This design was run with modified .lib files in place of the original ASAP7 PDK's. Gate delays, capacitances and power were changed (see the excerpt below), so these are not the results of the original ASAP7. The PDK's .lef, .gds and wire RC files are unchanged.

$ cat src/rtl/fetch_queue.sv
// rtl/fetch_queue.sv - RV32I fetch stage: owns fetch PC, buffers {pc, inst} pairs for decode.
// Optional FETCH_BYPASS_EN: an empty queue forwards the memory word to decode in the same cycle.
module fetch_queue #(
    parameter logic [31:0] RESET_PC = 32'h0000_0000,
    parameter int          DEPTH    = 4
) (
    input  logic        clk,
    input  logic        rst,
    output logic [31:0] imem_addr,
    input  logic [31:0] imem_inst,
    input  logic        redirect_valid,
    input  logic [31:0] redirect_pc,
    output logic        dec_valid,
    input  logic        dec_ready,
    output logic [31:0] dec_inst,
    output logic [31:0] dec_pc,
    output logic [31:0] fetch_pc_out
);
    localparam int              AW     = $clog2(DEPTH);
    localparam int              CW     = AW + 1;
    localparam logic [CW-1:0]   FULL_C = CW'(DEPTH);

    logic [31:0]   pc_q, pc_d;
    logic [AW-1:0] rd_q, rd_d;
    logic [AW-1:0] wr_q, wr_d;
    logic [CW-1:0] cnt_q, cnt_d;

    logic [31:0]   inst_mem [DEPTH];
    logic [31:0]   pc_mem   [DEPTH];

    logic          fifo_valid;
    logic          bypass;
    logic          bypass_take;
    logic          pop;
    logic          push;
    logic          unused_redirect_lsbs;

    // RV32I has no compressed instructions, so the target's low bits are dropped.
    assign unused_redirect_lsbs = ^redirect_pc[1:0];

    assign imem_addr    = pc_q;
    assign fetch_pc_out = pc_q;
    assign fifo_valid   = (cnt_q != '0);

`ifdef FETCH_BYPASS_EN
    assign bypass = ~fifo_valid & ~redirect_valid;
`else
    assign bypass = 1'b0;
`endif

    assign bypass_take = bypass & dec_ready;
    assign pop         = fifo_valid & dec_ready & ~redirect_valid;
    assign push        = ~redirect_valid & ~bypass_take & ((cnt_q != FULL_C) | pop);

    always_comb begin
        dec_valid = 1'b0;
        dec_inst  = '0;
        dec_pc    = '0;
        if (fifo_valid) begin
            dec_valid = 1'b1;
            dec_inst  = inst_mem[rd_q];
            dec_pc    = pc_mem[rd_q];
        end else if (bypass) begin
            dec_valid = 1'b1;
            dec_inst  = imem_inst;
            dec_pc    = pc_q;
        end
    end

    always_comb begin
        pc_d  = pc_q;
        rd_d  = rd_q;
        wr_d  = wr_q;
        cnt_d = cnt_q;
        if (redirect_valid) begin
            pc_d  = {redirect_pc[31:2], 2'b00};
            rd_d  = '0;
            wr_d  = '0;
            cnt_d = '0;
        end else begin
            if (push || bypass_take) begin
                pc_d = pc_q + 32'd4;
            end
            if (push) begin
                wr_d = wr_q + AW'(1);
            end
            if (pop) begin
                rd_d = rd_q + AW'(1);
            end
            if (push && !pop) begin
                cnt_d = cnt_q + CW'(1);
            end else if (pop && !push) begin
                cnt_d = cnt_q - CW'(1);
            end
        end
    end

    always_ff @(posedge clk) begin
        if (rst) begin
            pc_q  <= RESET_PC;
            rd_q  <= '0;
            wr_q  <= '0;
            cnt_q <= '0;
        end else begin
            pc_q  <= pc_d;
            rd_q  <= rd_d;
            wr_q  <= wr_d;
            cnt_q <= cnt_d;
        end
    end

    // Entry storage needs no reset: count gates every read.
    always_ff @(posedge clk) begin
        if (!rst && push) begin
            inst_mem[wr_q] <= imem_inst;
            pc_mem[wr_q]   <= pc_q;
        end
    end
endmodule

$ cat config.mk
export PLATFORM = asap7
export DESIGN_NAME = fetch_queue
export DESIGN_NICKNAME = d
export VERILOG_FILES = /design/src/rtl/fetch_queue.sv
export SDC_FILE = /design/constraint.sdc
export NUM_CORES = 1
export LEC_CHECK = 0
export BC_NLDM_LIB_FILES = /design/modified/asap7sc7p5t_AO_RVT_FF_nldm_211120.lib /design/modified/asap7sc7p5t_INVBUF_RVT_FF_nldm_220122.lib /design/modified/asap7sc7p5t_OA_RVT_FF_nldm_211120.lib /design/modified/asap7sc7p5t_SIMPLE_RVT_FF_nldm_211120.lib /design/modified/asap7sc7p5t_SEQ_RVT_FF_nldm_220123.lib
export BUFFER_PORTS_ARGS = -buffer_cell BUFx2_ASAP7_75t_R
export CORE_UTILIZATION = 40
export CORNER = BC
export DETAILED_ROUTE_END_ITERATION = 6
export HOLD_SLACK_MARGIN = 12.0
export REMOVE_ABC_BUFFERS = 1
export SLEW_MARGIN = 20
export SYNTH_ARGS = -nofsm -noshare
export SYNTH_HDL_FRONTEND = slang
export SYNTH_SLANG_ARGS = --single-unit
$ cat constraint.sdc
# times in ps, capacitances in fF
create_clock -name clk -period 410 [get_ports clk]
set_input_delay 61.5 -clock clk [delete_from_list [all_inputs] [get_ports clk]]
set_output_delay 61.5 -clock clk [all_outputs]
set_load 1 [all_outputs]
$ cat asap7_excerpts/config.mk
# Some lines of asap7/config.mk
# A value set with ?= is a default, which the design's own settings replace.
export DONT_USE_CELLS          = *x1p*_ASAP7* *xp*_ASAP7*
export DONT_USE_CELLS          += SDF* ICG*
export PLACE_DENSITY ?= 0.60
export MIN_ROUTING_LAYER       ?= M2
export MIN_CLK_ROUTING_LAYER   ?= M4
export MAX_ROUTING_LAYER       ?= M7
$ cat asap7_excerpts/tech.lef
# Some lines of asap7/lef/asap7_tech_1x_201209.lef
LAYER M2
  TYPE ROUTING ;
  DIRECTION HORIZONTAL ;
  WIDTH 0.018 ;
  PITCH 0.045 0.036 ;
END M2
LAYER M3
  TYPE ROUTING ;
  DIRECTION VERTICAL ;
  PITCH 0.036 ;
  WIDTH 0.018 ;
END M3
LAYER M4
  TYPE ROUTING ;
  DIRECTION HORIZONTAL ;
  PITCH 0.048 ;
  WIDTH 0.024 ;
END M4
LAYER M5
  TYPE ROUTING ;
  DIRECTION VERTICAL ;
  PITCH 0.048 ;
  WIDTH 0.024 ;
END M5
LAYER M6
  TYPE ROUTING ;
  DIRECTION HORIZONTAL ;
  PITCH 0.064 ;
  WIDTH 0.032 ;
END M6
LAYER M7
  TYPE ROUTING ;
  DIRECTION VERTICAL ;
  PITCH 0.064 ;
  WIDTH 0.032 ;
  TYPE ROUTING ;
  DIRECTION VERTICAL ;
END M7
# Some lines of asap7/lef/asap7sc7p5t_28_R_1x_220121a.lef
SITE asap7sc7p5t
  CLASS CORE ;
  SIZE 0.054 BY 0.270 ;
END asap7sc7p5t
$ cat asap7_excerpts/setRC.tcl
# Some lines of asap7/setRC.tcl
# Resistance in kohm and capacitance in fF, per um of wire. Final timing uses extracted values instead.
set_layer_rc -layer M2 -resistance 4.62311E-02 -capacitance 1.84542E-01
set_layer_rc -layer M3 -resistance 3.63251E-02 -capacitance 1.53955E-01
set_layer_rc -layer M4 -resistance 2.03083E-02 -capacitance 1.89434E-01
set_layer_rc -layer M5 -resistance 1.93005E-02 -capacitance 1.71593E-01
set_layer_rc -layer M6 -resistance 1.18619E-02 -capacitance 1.76146E-01
set_layer_rc -layer M7 -resistance 1.25311E-02 -capacitance 1.47030E-01
set_wire_rc -signal -resistance 3.23151E-02 -capacitance 1.73323E-01
set_wire_rc -clock -resistance 5.13971E-02 -capacitance 1.44549E-01
$ cat asap7_excerpts/modified/cells.lib
/* modified .lib (not the original values) */
/* An excerpt, not the whole library; the values are the modified ones that the flow read. Cells:
   for some kinds of gate, the type with the most instances after synthesis of run 1. Some cells of
   the worst setup path after layout of run 1 are included. Some of that path's arcs have their
   delay table, with only the index points near the path's slews and loads. The other tables are
   samples, cut to their first index points. Units and nominal conditions, the same in each file,
   are given once. Other cells, attributes and tables are omitted. */
/* /design/modified/asap7sc7p5t_AO_RVT_FF_nldm_211120.lib (modified) */
library (asap7sc7p5t_AO_RVT_FF_nldm_211120) {
  delay_model : table_lookup;
  capacitive_load_unit (1,ff);
  leakage_power_unit : "1pW";
  time_unit : "1ps";
  voltage_unit : "1V";
  input_threshold_pct_fall : 50;
  input_threshold_pct_rise : 50;
  nom_voltage : 0.77;
  output_threshold_pct_fall : 50;
  output_threshold_pct_rise : 50;
  slew_lower_threshold_pct_fall : 10;
  slew_lower_threshold_pct_rise : 10;
  slew_upper_threshold_pct_fall : 90;
  slew_upper_threshold_pct_rise : 90;
  lu_table_template (delay_template_7x7_x1) {
    variable_1 : input_net_transition;
    variable_2 : total_output_net_capacitance;
  }
  cell (AO21x1_ASAP7_75t_R) {
    area : 0.08748;
    leakage_power () {
      value : 89.3965;
    }
    pin (Y) {
      direction : output;
      function : "(A1 * A2) + (B)";
      timing () {
        related_pin : "A1";
        timing_sense : positive_unate;
        timing_type : combinational;
        cell_rise (delay_template_7x7_x1) {
          index_1 ("5, 10, 20");
          index_2 ("0.72, 1.44");
          values ( \
            "10.0905, 11.952", \
            "10.809, 12.6735", \
            "11.9986, 13.8972" \
          );
        }
      }
    }
    pin (A1) {
      direction : input;
      capacitance : 0.465006;
    }
    pin (A2) {
      direction : input;
      capacitance : 0.47563;
    }
    pin (B) {
      direction : input;
      capacitance : 0.475847;
    }
  }
}
/* /design/modified/asap7sc7p5t_INVBUF_RVT_FF_nldm_220122.lib (modified) */
library (asap7sc7p5t_INVBUF_RVT_FF_nldm_211120) {
  lu_table_template (delay_template_7x7_x1) {
    variable_1 : input_net_transition;
    variable_2 : total_output_net_capacitance;
  }
  cell (BUFx2_ASAP7_75t_R) {
    area : 0.0729;
    leakage_power () {
      value : 73.9318;
    }
    pin (Y) {
      direction : output;
      function : "A";
      timing () {
        related_pin : "A";
        timing_sense : positive_unate;
        timing_type : combinational;
        cell_fall (delay_template_7x7_x1) {
          index_1 ("5, 10");
          index_2 ("1.44, 2.88, 5.76");
          values ( \
            "8.70682, 10.1436, 12.6236", \
            "9.77145, 11.2093, 13.6703" \
          );
        }
      }
    }
    pin (A) {
      direction : input;
      capacitance : 0.628976;
    }
  }
  cell (BUFx3_ASAP7_75t_R) {
    area : 0.08748;
    pin (Y) {
      direction : output;
      function : "A";
      timing () {
        related_pin : "A";
        timing_sense : positive_unate;
        timing_type : combinational;
        cell_fall (delay_template_7x7_x1) {
          index_1 ("40, 80, 160");
          index_2 ("5.76, 11.52, 23.04");
          values ( \
            "16.9186, 20.1082, 26.0399", \
            "21.3168, 24.5812, 30.5585", \
            "27.3954, 30.839, 36.8527" \
          );
        }
      }
    }
    pin (A) {
      direction : input;
      capacitance : 0.755929;
    }
  }
  cell (INVx1_ASAP7_75t_R) {
    area : 0.04374;
    leakage_power () {
      value : 26.4191;
    }
    pin (Y) {
      direction : output;
      function : "!A";
      timing () {
        related_pin : "A";
        timing_sense : negative_unate;
        timing_type : combinational;
        cell_rise (delay_template_7x7_x1) {
          index_1 ("5, 10, 20");
          index_2 ("0.72, 1.44");
          values ( \
            "4.42733, 6.11076", \
            "5.68724, 7.54427", \
            "7.47025, 9.93696" \
          );
        }
      }
    }
    pin (A) {
      direction : input;
      capacitance : 0.779436;
    }
  }
}
/* /design/modified/asap7sc7p5t_OA_RVT_FF_nldm_211120.lib (modified) */
library (asap7sc7p5t_OA_RVT_FF_nldm_211120) {
  lu_table_template (delay_template_7x7_x1) {
    variable_1 : input_net_transition;
    variable_2 : total_output_net_capacitance;
  }
  power_lut_template (power_template_7x7_x1) {
    variable_1 : input_transition_time;
    variable_2 : total_output_net_capacitance;
  }
  cell (OA211x2_ASAP7_75t_R) {
    area : 0.11664;
    pin (Y) {
      direction : output;
      function : "(A1 * B * C) + (A2 * B * C)";
      timing () {
        related_pin : "A2";
        timing_sense : positive_unate;
        timing_type : combinational;
        cell_fall (delay_template_7x7_x1) {
          index_1 ("20, 40");
          index_2 ("1.44, 2.88, 5.76");
          values ( \
            "17.567, 19.406, 22.3772", \
            "21.2882, 23.1121, 26.0988" \
          );
        }
      }
    }
    pin (A1) {
      direction : input;
      capacitance : 0.622341;
    }
    pin (A2) {
      direction : input;
      capacitance : 0.655982;
    }
    pin (B) {
      direction : input;
      capacitance : 0.50257;
    }
    pin (C) {
      direction : input;
      capacitance : 0.51435;
    }
  }
  cell (OA21x2_ASAP7_75t_R) {
    area : 0.10206;
    leakage_power () {
      value : 129.048;
    }
    pin (Y) {
      direction : output;
      function : "(A1 * B) + (A2 * B)";
      internal_power () {
        related_pin : "B";
        when : "(!A1 * A2)";
        rise_power (power_template_7x7_x1) {
          index_1 ("5, 10, 20");
          index_2 ("1.44, 2.88");
          values ( \
            "0.201201, 0.210512", \
            "0.195734, 0.204427", \
            "0.191327, 0.197547" \
          );
        }
      }
    }
    pin (A1) {
      direction : input;
      capacitance : 0.711111;
    }
    pin (A2) {
      direction : input;
      capacitance : 0.745763;
    }
    pin (B) {
      direction : input;
      capacitance : 0.731769;
    }
  }
}
/* /design/modified/asap7sc7p5t_SIMPLE_RVT_FF_nldm_211120.lib (modified) */
library (asap7sc7p5t_SIMPLE_RVT_FF_nldm_250407) {
  lu_table_template (delay_template_7x7) {
    variable_1 : input_net_transition;
    variable_2 : total_output_net_capacitance;
  }
  power_lut_template (power_template_7x7) {
    variable_1 : input_transition_time;
    variable_2 : total_output_net_capacitance;
  }
  cell (AND2x2_ASAP7_75t_R) {
    area : 0.08748;
    cell_leakage_power : 94.1312;
    leakage_power () {
      value : 94.1312;
    }
    pin (Y) {
      direction : output;
      function : "(A * B)";
      timing () {
        related_pin : "A";
        timing_sense : positive_unate;
        timing_type : combinational;
        cell_rise (delay_template_7x7) {
          index_1 ("5, 10, 20");
          index_2 ("1.44, 2.88, 5.76");
          values ( \
            "10.9948, 12.8775, 16.1251", \
            "11.7287, 13.6096, 16.8529", \
            "13.0384, 14.9293, 18.1822" \
          );
        }
      }
    }
    pin (A) {
      direction : input;
      capacitance : 0.492008;
    }
    pin (B) {
      direction : input;
      capacitance : 0.502;
    }
  }
  cell (NAND2x1_ASAP7_75t_R) {
    area : 0.08748;
    cell_leakage_power : 102.962;
    leakage_power () {
      value : 102.962;
    }
    pin (Y) {
      direction : output;
      function : "(!A) + (!B)";
      timing () {
        related_pin : "A";
        timing_sense : negative_unate;
        timing_type : combinational;
        cell_rise (delay_template_7x7) {
          index_1 ("5, 10, 20");
          index_2 ("0.72, 1.44, 2.88");
          values ( \
            "4.57541, 5.75675, 8.05309", \
            "5.54245, 6.73084, 9.04281", \
            "7.25364, 8.66763, 11.0708" \
          );
        }
      }
      internal_power () {
        related_pin : "B";
        rise_power (power_template_7x7) {
          index_1 ("5, 10");
          index_2 ("0.72, 1.44");
          values ( \
            "0.385898, 0.421911", \
            "0.351962, 0.383207" \
          );
        }
      }
    }
    pin (A) {
      direction : input;
      capacitance : 0.830815;
    }
    pin (B) {
      direction : input;
      capacitance : 0.832023;
    }
  }
  cell (NOR2x1_ASAP7_75t_R) {
    area : 0.08748;
    cell_leakage_power : 54.5888;
    leakage_power () {
      value : 54.5888;
    }
    pin (Y) {
      direction : output;
      function : "(!A * !B)";
      timing () {
        related_pin : "A";
        timing_sense : negative_unate;
        timing_type : combinational;
        cell_rise (delay_template_7x7) {
          index_1 ("5, 10");
          index_2 ("0.72, 1.44");
          values ( \
            "3.84408, 4.91434", \
            "4.53456, 5.63898" \
          );
        }
      }
    }
    pin (A) {
      direction : input;
      capacitance : 0.958707;
    }
    pin (B) {
      direction : input;
      capacitance : 0.971687;
    }
  }
  cell (OR3x1_ASAP7_75t_R) {
    area : 0.08748;
    cell_leakage_power : 58.9734;
    leakage_power () {
      value : 58.9734;
    }
    pin (Y) {
      direction : output;
      function : "(A) + (B) + (C)";
      timing () {
        related_pin : "A";
        timing_sense : positive_unate;
        timing_type : combinational;
        cell_rise (delay_template_7x7) {
          index_1 ("5, 10");
          index_2 ("0.72, 1.44, 2.88");
          values ( \
            "6.09117, 7.36032, 9.73914", \
            "6.94924, 8.21999, 10.6034" \
          );
        }
      }
    }
    pin (A) {
      direction : input;
      capacitance : 0.673306;
    }
    pin (B) {
      direction : input;
      capacitance : 0.631583;
    }
    pin (C) {
      direction : input;
      capacitance : 0.665656;
    }
  }
  cell (TIELOx1_ASAP7_75t_R) {
    area : 0.04374;
    cell_leakage_power : 2.28185;
    leakage_power () {
      value : 2.28185;
    }
    pin (L) {
      direction : output;
      function : "0";
    }
  }
  cell (XNOR2x2_ASAP7_75t_R) {
    area : 0.16038;
    cell_leakage_power : 132.754;
    leakage_power () {
      value : 132.754;
    }
    pin (Y) {
      direction : output;
      function : "(A * B) + (!A * !B)";
      timing () {
        related_pin : "A";
        timing_sense : non_unate;
        timing_type : combinational;
        cell_rise (delay_template_7x7) {
          index_1 ("5, 10");
          index_2 ("1.44, 2.88, 5.76");
          values ( \
            "17.625, 19.5523, 23.0125", \
            "18.6071, 20.539, 23.9957" \
          );
        }
      }
    }
    pin (A) {
      direction : input;
      capacitance : 0.995661;
    }
    pin (B) {
      direction : input;
      capacitance : 0.933193;
    }
  }
}
/* /design/modified/asap7sc7p5t_SEQ_RVT_FF_nldm_220123.lib (modified) */
library (asap7sc7p5t_SEQ_RVT_FF_nldm_220123) {
  lu_table_template (delay_template_7x7) {
    variable_1 : input_net_transition;
    variable_2 : total_output_net_capacitance;
  }
  power_lut_template (passive_power_template_7x1) {
    variable_1 : input_transition_time;
  }
  cell (DFFHQNx1_ASAP7_75t_R) {
    area : 0.2916;
    leakage_power () {
      value : 117.544;
    }
    pin (QN) {
      direction : output;
      function : "IQN";
    }
    pin (CLK) {
      direction : input;
      capacitance : 0.53767;
      internal_power () {
        when : "(!D * !QN)";
        fall_power (passive_power_template_7x1) {
          index_1 ("5, 10, 20");
          values ( \
            "0.868626, 0.861615, 0.855374" \
          );
        }
      }
    }
    pin (D) {
      direction : input;
      capacitance : 0.639991;
    }
    ff (IQN,IQNN) {
      clocked_on : "CLK";
      next_state : "!D";
    }
  }
  cell (DFFHQNx3_ASAP7_75t_R) {
    area : 0.32076;
    pin (QN) {
      direction : output;
      function : "IQN";
      timing () {
        related_pin : "CLK";
        timing_sense : non_unate;
        timing_type : rising_edge;
        cell_fall (delay_template_7x7) {
          index_1 ("5, 10");
          index_2 ("23.04, 46.08, 92.16");
          values ( \
            "62.6471, 79.9236, 110.987", \
            "63.9355, 81.2144, 112.274" \
          );
        }
      }
    }
    pin (CLK) {
      direction : input;
      capacitance : 0.537839;
    }
    pin (D) {
      direction : input;
      capacitance : 0.64029;
    }
    ff (IQN,IQNN) {
      clocked_on : "CLK";
      next_state : "!D";
    }
  }
}
The following results are with the modified .lib, not the original.
# --- The excerpt's cells in the synthesized netlist of run 1 ---
synth_cells_by_type:
  columns: ["lib_cell", "count", "total_area_um2"]
  rows:
  - ["DFFHQNx1", 287, 83.689]
  - ["NAND2x1", 198, 17.321]
  - ["INVx1", 161, 7.042]
  - ["BUFx2", 151, 11.008]
  - ["AO21x1", 141, 12.335]
  - ["AND2x2", 137, 11.985]
  - ["OA21x2", 131, 13.370]
  - ["OA211x2", 130, 15.163]
  - ["NOR2x1", 74, 6.474]
  - ["OR3x1", 29, 2.537]
  - ["BUFx3", 24, 2.100]
  - ["XNOR2x2", 9, 1.443]
  - ["TIELOx1", 1, 0.044]
  - ["types not in the excerpt (20)", 158, 17.963]
  - ["total", 1631, 202.472]

# --- Cell delays on the worst setup path of the routed design of run 1 ---
# Loads are pin plus wire capacitance. Wire resistance can move a delay away from a plain table lookup.
layout_launch:
  kind: "register -> output"
  launch_clock_arrival_ps: 42.2
layout_path_arcs:
  columns: ["lib_cell", "pins", "edge_in_out", "input_wire_delay_ps", "input_transition_ps", "output_load_fF", "cell_delay_ps", "t_out_ps"]
  rows:
  - ["DFFHQNx3", "CLK->QN", "rise->fall", 0.0, 9.6, 53.95, 70.7, 112.9]
  - ["BUFx3", "A->Y", "fall->fall", 35.8, 146.1, 16.94, 29.9, 178.5]
  - ["OA211x2", "A2->Y", "fall->fall", 5.7, 30.0, 1.06, 18.9, 203.2]
  - ["OA21x2", "A1->Y", "fall->fall", 0.1, 8.1, 0.64, 10.7, 214.0]
  - ["BUFx2", "A->Y", "fall->fall", 0.0, 5.3, 1.21, 8.5, 222.5]
layout_path_end:
  arrival_time_ps: 222.7
  t_required_ps: 348.5
  setup_slack_ps: 125.8

The following results are with the modified .lib, not the original.
==> impl_metrics.json, run 1 <==
{
  "place.detailed.hpwl_um": 2820,
  "fin_nets": 1753,
  "p_leak_nw": 139,
  "fillers": 2538,
  "drt_iter0_markers": 317,
  "startpoint_type": "flop",
  "cts_max_path_buffers": 3,
  "core_um2": 503,
  "min_period_ps": 284,
  "grt_pass1_vias": 12700,
  "post-route-util_pct": 43.0,
  "cpLargestDelayFamily": "flip-flops",
  "timing.fmax_mhz": 3520,
  "syn_avg_cell_area_um2": 0.124,
  "cap_violations": 0,
  "cts_root_buf": "BUFx8",
  "die_h_um": 24.5,
  "crit_buf_inv": 2,
  "fin_worst_skew_ps": 6.25,
  "setup_violations": 0,
  "setup_slack_ps": 126,
  "mostFrequentLayoutCells": "DFFHQNx1, NAND2x1, BUFx2",
  "post-place-ws_ps": 155,
  "worstPathRequired_ps": 349,
  "drt_first_pass_iters": 4,
  "htree_levels": 1,
  "yosys-top-cells-area": "DFFHQNx1, NAND2x1, OA211x2, OA21x2, AO21x1",
  "ir_worst_vdd_mv": 3.80,
  "arrival_ps": 223,
  "syn_area_um2": 202,
  "layout_commonest_cell": "DFFHQNx1",
  "ys_seq_area_share_pct": 41.3,
  "layout-drive-gt1-share_pct": 38.8,
  "post_drt_wl_per_cell_um": 2.42,
  "hold_violations": 0,
  "num_io_pins": 197,
  "maxSlewViolCount": 0,
  "cts_tree": "done",
  "m4_wirelength_um": 381,
  "tightest_slew_ps": 155,
  "yosys.area.top_type_share_pct": 41.3,
  "ys_types": 33,
  "post-place-cells": 1832,
  "rsz0062_at_grt": "false",
  "max_slew_margin_pct": 51.7,
  "final_cell_count_no_fill": 1860,
  "cts_made_buffers": 16,
  "yosysTopAreaCell": "DFFHQNx1",
  "wl_m3_um": 2040,
  "syn_to_final_growth_pct": 6.98,
  "antenna_left": 0,
  "num_rows": 83,
  "drt_wl_total_um": 4500,
  "holdCritPathClass": "in2reg",
  "ctsResizeCount": 0,
  "cp_max_fo": 56,
  "cts_hold_buffers": 0,
  "grt.overflow.total": 0,
  "grt_first_pass_wirelength_um": 6780,
  "slowest_stage": "DFFHQNx3",
  "grt_max_degree": 72,
  "clkLatencyLatePin_ps": 44,
  "fin_crit_sh_pct": 69.3,
  "die-area_um2": 600,
  "ys_warn_count": 1,
  "wl_m2_um": 1960,
  "vias_per_cell": 7.45,
  "route.detailed.drc": 0,
  "power_density_mw_per_mm2": 14700,
  "syn_inst": 1631,
  "path_clk_slew_ps": 11,
  "status": "finished clean",
  "ys_ff_latch": 287,
  "io_buffers": 188,
  "antenna_cells": 0,
  "routabilityCongestion": 0.537,
  "vias": 13900,
  "hold_ws_ps": 24.1,
  "critical_path_class": "reg2out",
  "cts.sinks": 287,
  "grt.total_usage_pct": 8.85,
  "cp-end-kind": "output pin",
  "cp_slowest_stage_delay_ps": 71,
  "cts.repair_timing.setup_buffer_count": 0,
  "start_util_pct": 40.2,
  "dieWidth_um": 24.5,
  "setup_tns_ps": 0,
  "cp_cell_sequence": "BUFx3, OA211x2, OA21x2, BUFx2"
}
## tightest hold or removal path, stage by stage
cell     delay (ps)
BUFx2             7
NAND2x1           3
AOI21x1           5
## metal layers
metal / part of all wire (%) / global-route usage (%) / up-vias
M3: 45 / 17.2 / 704
M2: 44 / 22.1 / 7622
M5: 2.7 / 1.48 / 0
M1: - / - / 5431
M7: 0 / 0 / -
M4: 8.5 / 2.37 / 107
M6: 0 / 0 / 0
## final timing paths
check,from,endpoint,cells past startpoint,slack (ps)
worst min-delay path,redirect_pc[3],fetch_pc_out[3]$_SDFFE_PP0P_,3,24
worst min register to register,pc_mem[1][3]$_DFFE_PP_,pc_mem[1][3]$_DFFE_PP_,1,29
worst max-delay path,flop,dec_inst[6],4,126
worst max register to register,cnt_q[0]$_SDFFE_PP0P_,pc_mem[0][8]$_DFFE_PP_,6,175
## registers in the layout, summed over array words and instances (netlist names), named ones only
signal	count
fetch_pc_out	30
inst_mem	128
cnt_q	3
rd_q	2
wr_q	2
pc_mem	120
## cell families after synthesis
| group | Yosys count | synth area share (%) |
|---|---|---|
| flops | 287 | 41.3 |
| xor+xnor | 14 | 1.13 |
| compound gates | 490 | 25.4 |
| other cells | 1 | 0.0216 |
| buf+inv | 337 | 10.0 |
| simple gates | 502 | 22.1 |
## synthesized netlist by cell type (all sizes together)
library cell,n
AND2,138
AND3,24
AND4,2
AND5,2
AO21,141
AO22,2
AO221,2
AO32,13
AOI21,64
AOI211,1
BUF,176
DFFHQN,287
INV,161
NAND2,198
NAND3,1
NOR2,74
NOR3,3
OA21,131
OA211,130
OA31,1
OAI21,5
OR2,7
OR3,29
OR4,20
OR5,4
TIELO,1
XNOR2,12
XOR2,2
## where the power goes
group	switching, mW	internal, mW
logic	0.220	0.393
clock network	0.385	0.442
registers	0.119	1.63
## cell type report
class | count | area (um2) | area share, %
tie | 6 | 0.262 | 0.121
inverter | 161 | 7.04 | 3.25
timing repair buffer | 207 | 16.0 | 7.36
clock inverter | 3 | 0.204 | 0.0942
clock buffer | 24 | 6.08 | 2.81
tap | 166 | 4.84 | 2.23
sequential | 287 | 83.7 | 38.7
multi-input combinational | 1006 | 98.5 | 45.5
## through the flow
stage	power (mW)	cell area, um2
2_1_floorplan	2.30	189
3_3_place_gp	2.39	210
4_1_cts	3.21	216
6_report	3.19	217
3_5_place_dp	2.40	210
5_1_grt	3.27	217
No activity file was read; power rests on OpenSTA's default activity.
==> run 2: changes to the inputs <==
--- a/config.mk
+++ b/config.mk
@@ -5,6 +5,7 @@
 export SDC_FILE = /design/constraint.sdc
 export NUM_CORES = 1
 export LEC_CHECK = 0
+export ABC_AREA = 1
 export BC_NLDM_LIB_FILES = /design/modified/asap7sc7p5t_AO_RVT_FF_nldm_211120.lib /design/modified/asap7sc7p5t_INVBUF_RVT_FF_nldm_220122.lib /design/modified/asap7sc7p5t_OA_RVT_FF_nldm_211120.lib /design/modified/asap7sc7p5t_SIMPLE_RVT_FF_nldm_211120.lib /design/modified/asap7sc7p5t_SEQ_RVT_FF_nldm_220123.lib
 export BUFFER_PORTS_ARGS = -buffer_cell BUFx2_ASAP7_75t_R
 export CORE_UTILIZATION = 40
==> constraint.sdc (replaced) <==
# times in ps, capacitances in fF
create_clock -name clk -period 240 [get_ports clk]
set_input_delay 36 -clock clk [delete_from_list [all_inputs] [get_ports clk]]
set_output_delay 36 -clock clk [all_outputs]
set_load 1 [all_outputs]
The following results are with the modified .lib, not the original.
==> impl_metrics.json, run 2 <==
{
  "status": "finished clean",
  "ys_top_cells_by_count": "NAND2x1, DFFHQNx1, INVx1, OA21x2, NOR2x1",
  "antenna_left": 0,
  "setup_slack_ps": 17.2,
  "yosysTopAreaCell": "DFFHQNx1",
  "grt_max_degree": 61,
  "post-place-cells": 1986,
  "cp-endpoint": "dec_pc[2]",
  "num_rows": 85,
  "place.detailed.hpwl_um": 3030,
  "synthAdderAreaFrac_pct": 0,
  "die-area_um2": 632,
  "yosys-top-cells-area": "DFFHQNx1, NAND2x1, OA21x2, NOR2x1, OA211x2",
  "maxSlewViolCount": 0,
  "vias": 14700,
  "min_period_ps": 223,
  "holdCritPathClass": "in2reg",
  "antenna_cells": 0,
  "cp_max_fo": 42,
  "final_area_um2": 238,
  "largest_register_ffs": 128,
  "cts_max_path_buffers": 3,
  "fin_nets": 2013,
  "ir_worst_vdd_mv": 7.57,
  "clkLatencyLatePin_ps": 43,
  "total_power_mw": 5.57,
  "synth-async-reset-ratio_pct": 0,
  "startpoint_type": "flop",
  "synth-xor-area-share_pct": 0.0749,
  "power_density_mw_per_mm2": 23400,
  "dieWidth_um": 25.1,
  "cap_violations": 0,
  "route.detailed.drc": 0,
  "rsz0062_at_grt": "false",
  "post-route-util_pct": 45.0,
  "core_um2": 529,
  "final_cell_count_no_fill": 2124,
  "hold_violations": 0,
  "drt_first_pass_iters": 4,
  "max_slew_margin_pct": 67.2,
  "fin_crit_sh_pct": 92.8,
  "r2r-start": "cnt_q[0]$_SDFFE_PP0P_",
  "place_area_um2": 223,
  "cts.sinks": 287,
  "cts.repair_timing.setup_buffer_count": 0,
  "min_from": "redirect_pc[8]",
  "r2r_slack_ps": 44,
  "hold_ws_ps": 12.3,
  "ys_warn_count": 1,
  "routabilityCongestion": 0.546,
  "rr_worst_depth": 7,
  "arrival_ps": 187,
  "setup_tns_ps": 0,
  "cts_root_buf": "BUFx8",
  "ys_seq_area_share_pct": 39.1,
  "synth_compound_gate_area_share_pct": 25.5,
  "grt.overflow.total": 0,
  "ctsResizeCount": 0,
  "p_leak_nw": 152,
  "synth-simple-area-share_pct": 24.8,
  "io_buffers": 188,
  "vias_per_cell": 6.91,
  "post_drt_wl_per_cell_um": 2.13,
  "cts_hold_buffers": 109,
  "cts_tree": "done",
  "timing.rr.end": "inst_mem[1][11]$_DFFE_PP_",
  "drt_wl_total_um": 4520,
  "grt_pass1_vias": 13400,
  "ys_types": 31,
  "grt_first_pass_wirelength_um": 7010,
  "setup_violations": 0,
  "layout-drive-gt1-share_pct": 42.1,
  "path_clk_slew_ps": 12,
  "num_io_pins": 197,
  "syn_inst": 1738,
  "timing.fmax_mhz": 4490,
  "post-place-ws_ps": 52.0,
  "synth.most_common_cell": "NAND2x1",
  "syn_avg_cell_area_um2": 0.123,
  "syn_to_final_growth_pct": 11.2,
  "synth_comb_area_leader": "compound AO/OA/AOI/OAI gates",
  "regMostFlops": "inst_mem",
  "ys_ff_latch": 287,
  "layout_commonest_cell": "NAND2x1",
  "fin_worst_skew_ps": 4.74,
  "cp-end-kind": "output pin",
  "drt_iter0_markers": 283,
  "syn_area_um2": 214,
  "grt.total_usage_pct": 8.44,
  "mostFrequentLayoutCells": "NAND2x1, BUFx2, DFFHQNx1",
  "worstPathRequired_ps": 204,
  "die_h_um": 25.1,
  "start_util_pct": 40.5,
  "critical_path_class": "reg2out",
  "synthFlopType": "DFFHQNx1",
  "yosys.area.top_type_share_pct": 39.1,
  "htree_levels": 1,
  "tightest_slew_ps": 105,
  "cts_made_buffers": 16
}
run 2: cell count changes in the layout (fill, tap and decap cells not counted), moves of 60 or more:
cell,change
AO21x1,-123
BUFx2,+111
NAND2x1,+148
AND2x2,-133
NOR2x1,+114
OA21x2,+60
AO21x2,+120
run 2: cell families after synthesis:
kind of cell | Yosys count
and+or+nand+nor | 581
DFF | 287
other | 1
xor gates and xnor gates | 1
AOI/OAI and AO/OA | 508
buffers and inverters | 360
run 2: power by group:
| group | switching [mW] | total, mW | internal, mW | leakage [nW] |
|---|---|---|---|---|
| clock | 0.661 | 1.43 | 0.772 | 5.27 |
| combinational | 0.441 | 1.23 | 0.784 | 112 |
| sequential | 0.178 | 2.91 | 2.74 | 34.6 |
| total | 1.28 | 5.57 | 4.29 | 152 |
run 2: area by class of cell:
class / instances / area, um2
inverter: 209 / 9.24
fill: 2758 / 291
clock inverter: 3 / 0.175
multi-input combinational: 1090 / 108
clock buffer: 24 / 6.23
tie: 6 / 0.262
tap: 170 / 4.96
sequential: 287 / 83.7
timing repair buffer: 335 / 25.6
run 2: routing by layer:
layer | wire, um | GRT usage, % | up-vias
M1 | - | - | 5957
M2 | 1990 | 20.9 | 7996
M3 | 2070 | 16.6 | 597
M4 | 328 | 1.98 | 122
M5 | 127 | 1.57 | 0
M6 | 0 | 0 | 0
M7 | 0 | 0 | -
run 2: worst min-delay path by stage:
stage	end	cells after the start
2_1_floorplan	fetch_pc_out[11]$_SDFFE_PP0P_	1
3_3_place_gp	inst_mem[2][19]$_DFFE_PP_	2
3_5_place_dp	inst_mem[0][8]$_DFFE_PP_	2
4_1_cts	fetch_pc_out[30]$_SDFFE_PP0P_	5
5_1_grt	fetch_pc_out[17]$_SDFFE_PP0P_	6
6_report	fetch_pc_out[8]$_SDFFE_PP0P_	6
run 2: critical path, stage by stage (launching register included):
cell and delay (ps):
DFFHQNx3 64, BUFx6f 20, OA211x2 22, OA21x2 11
BUFx2 8
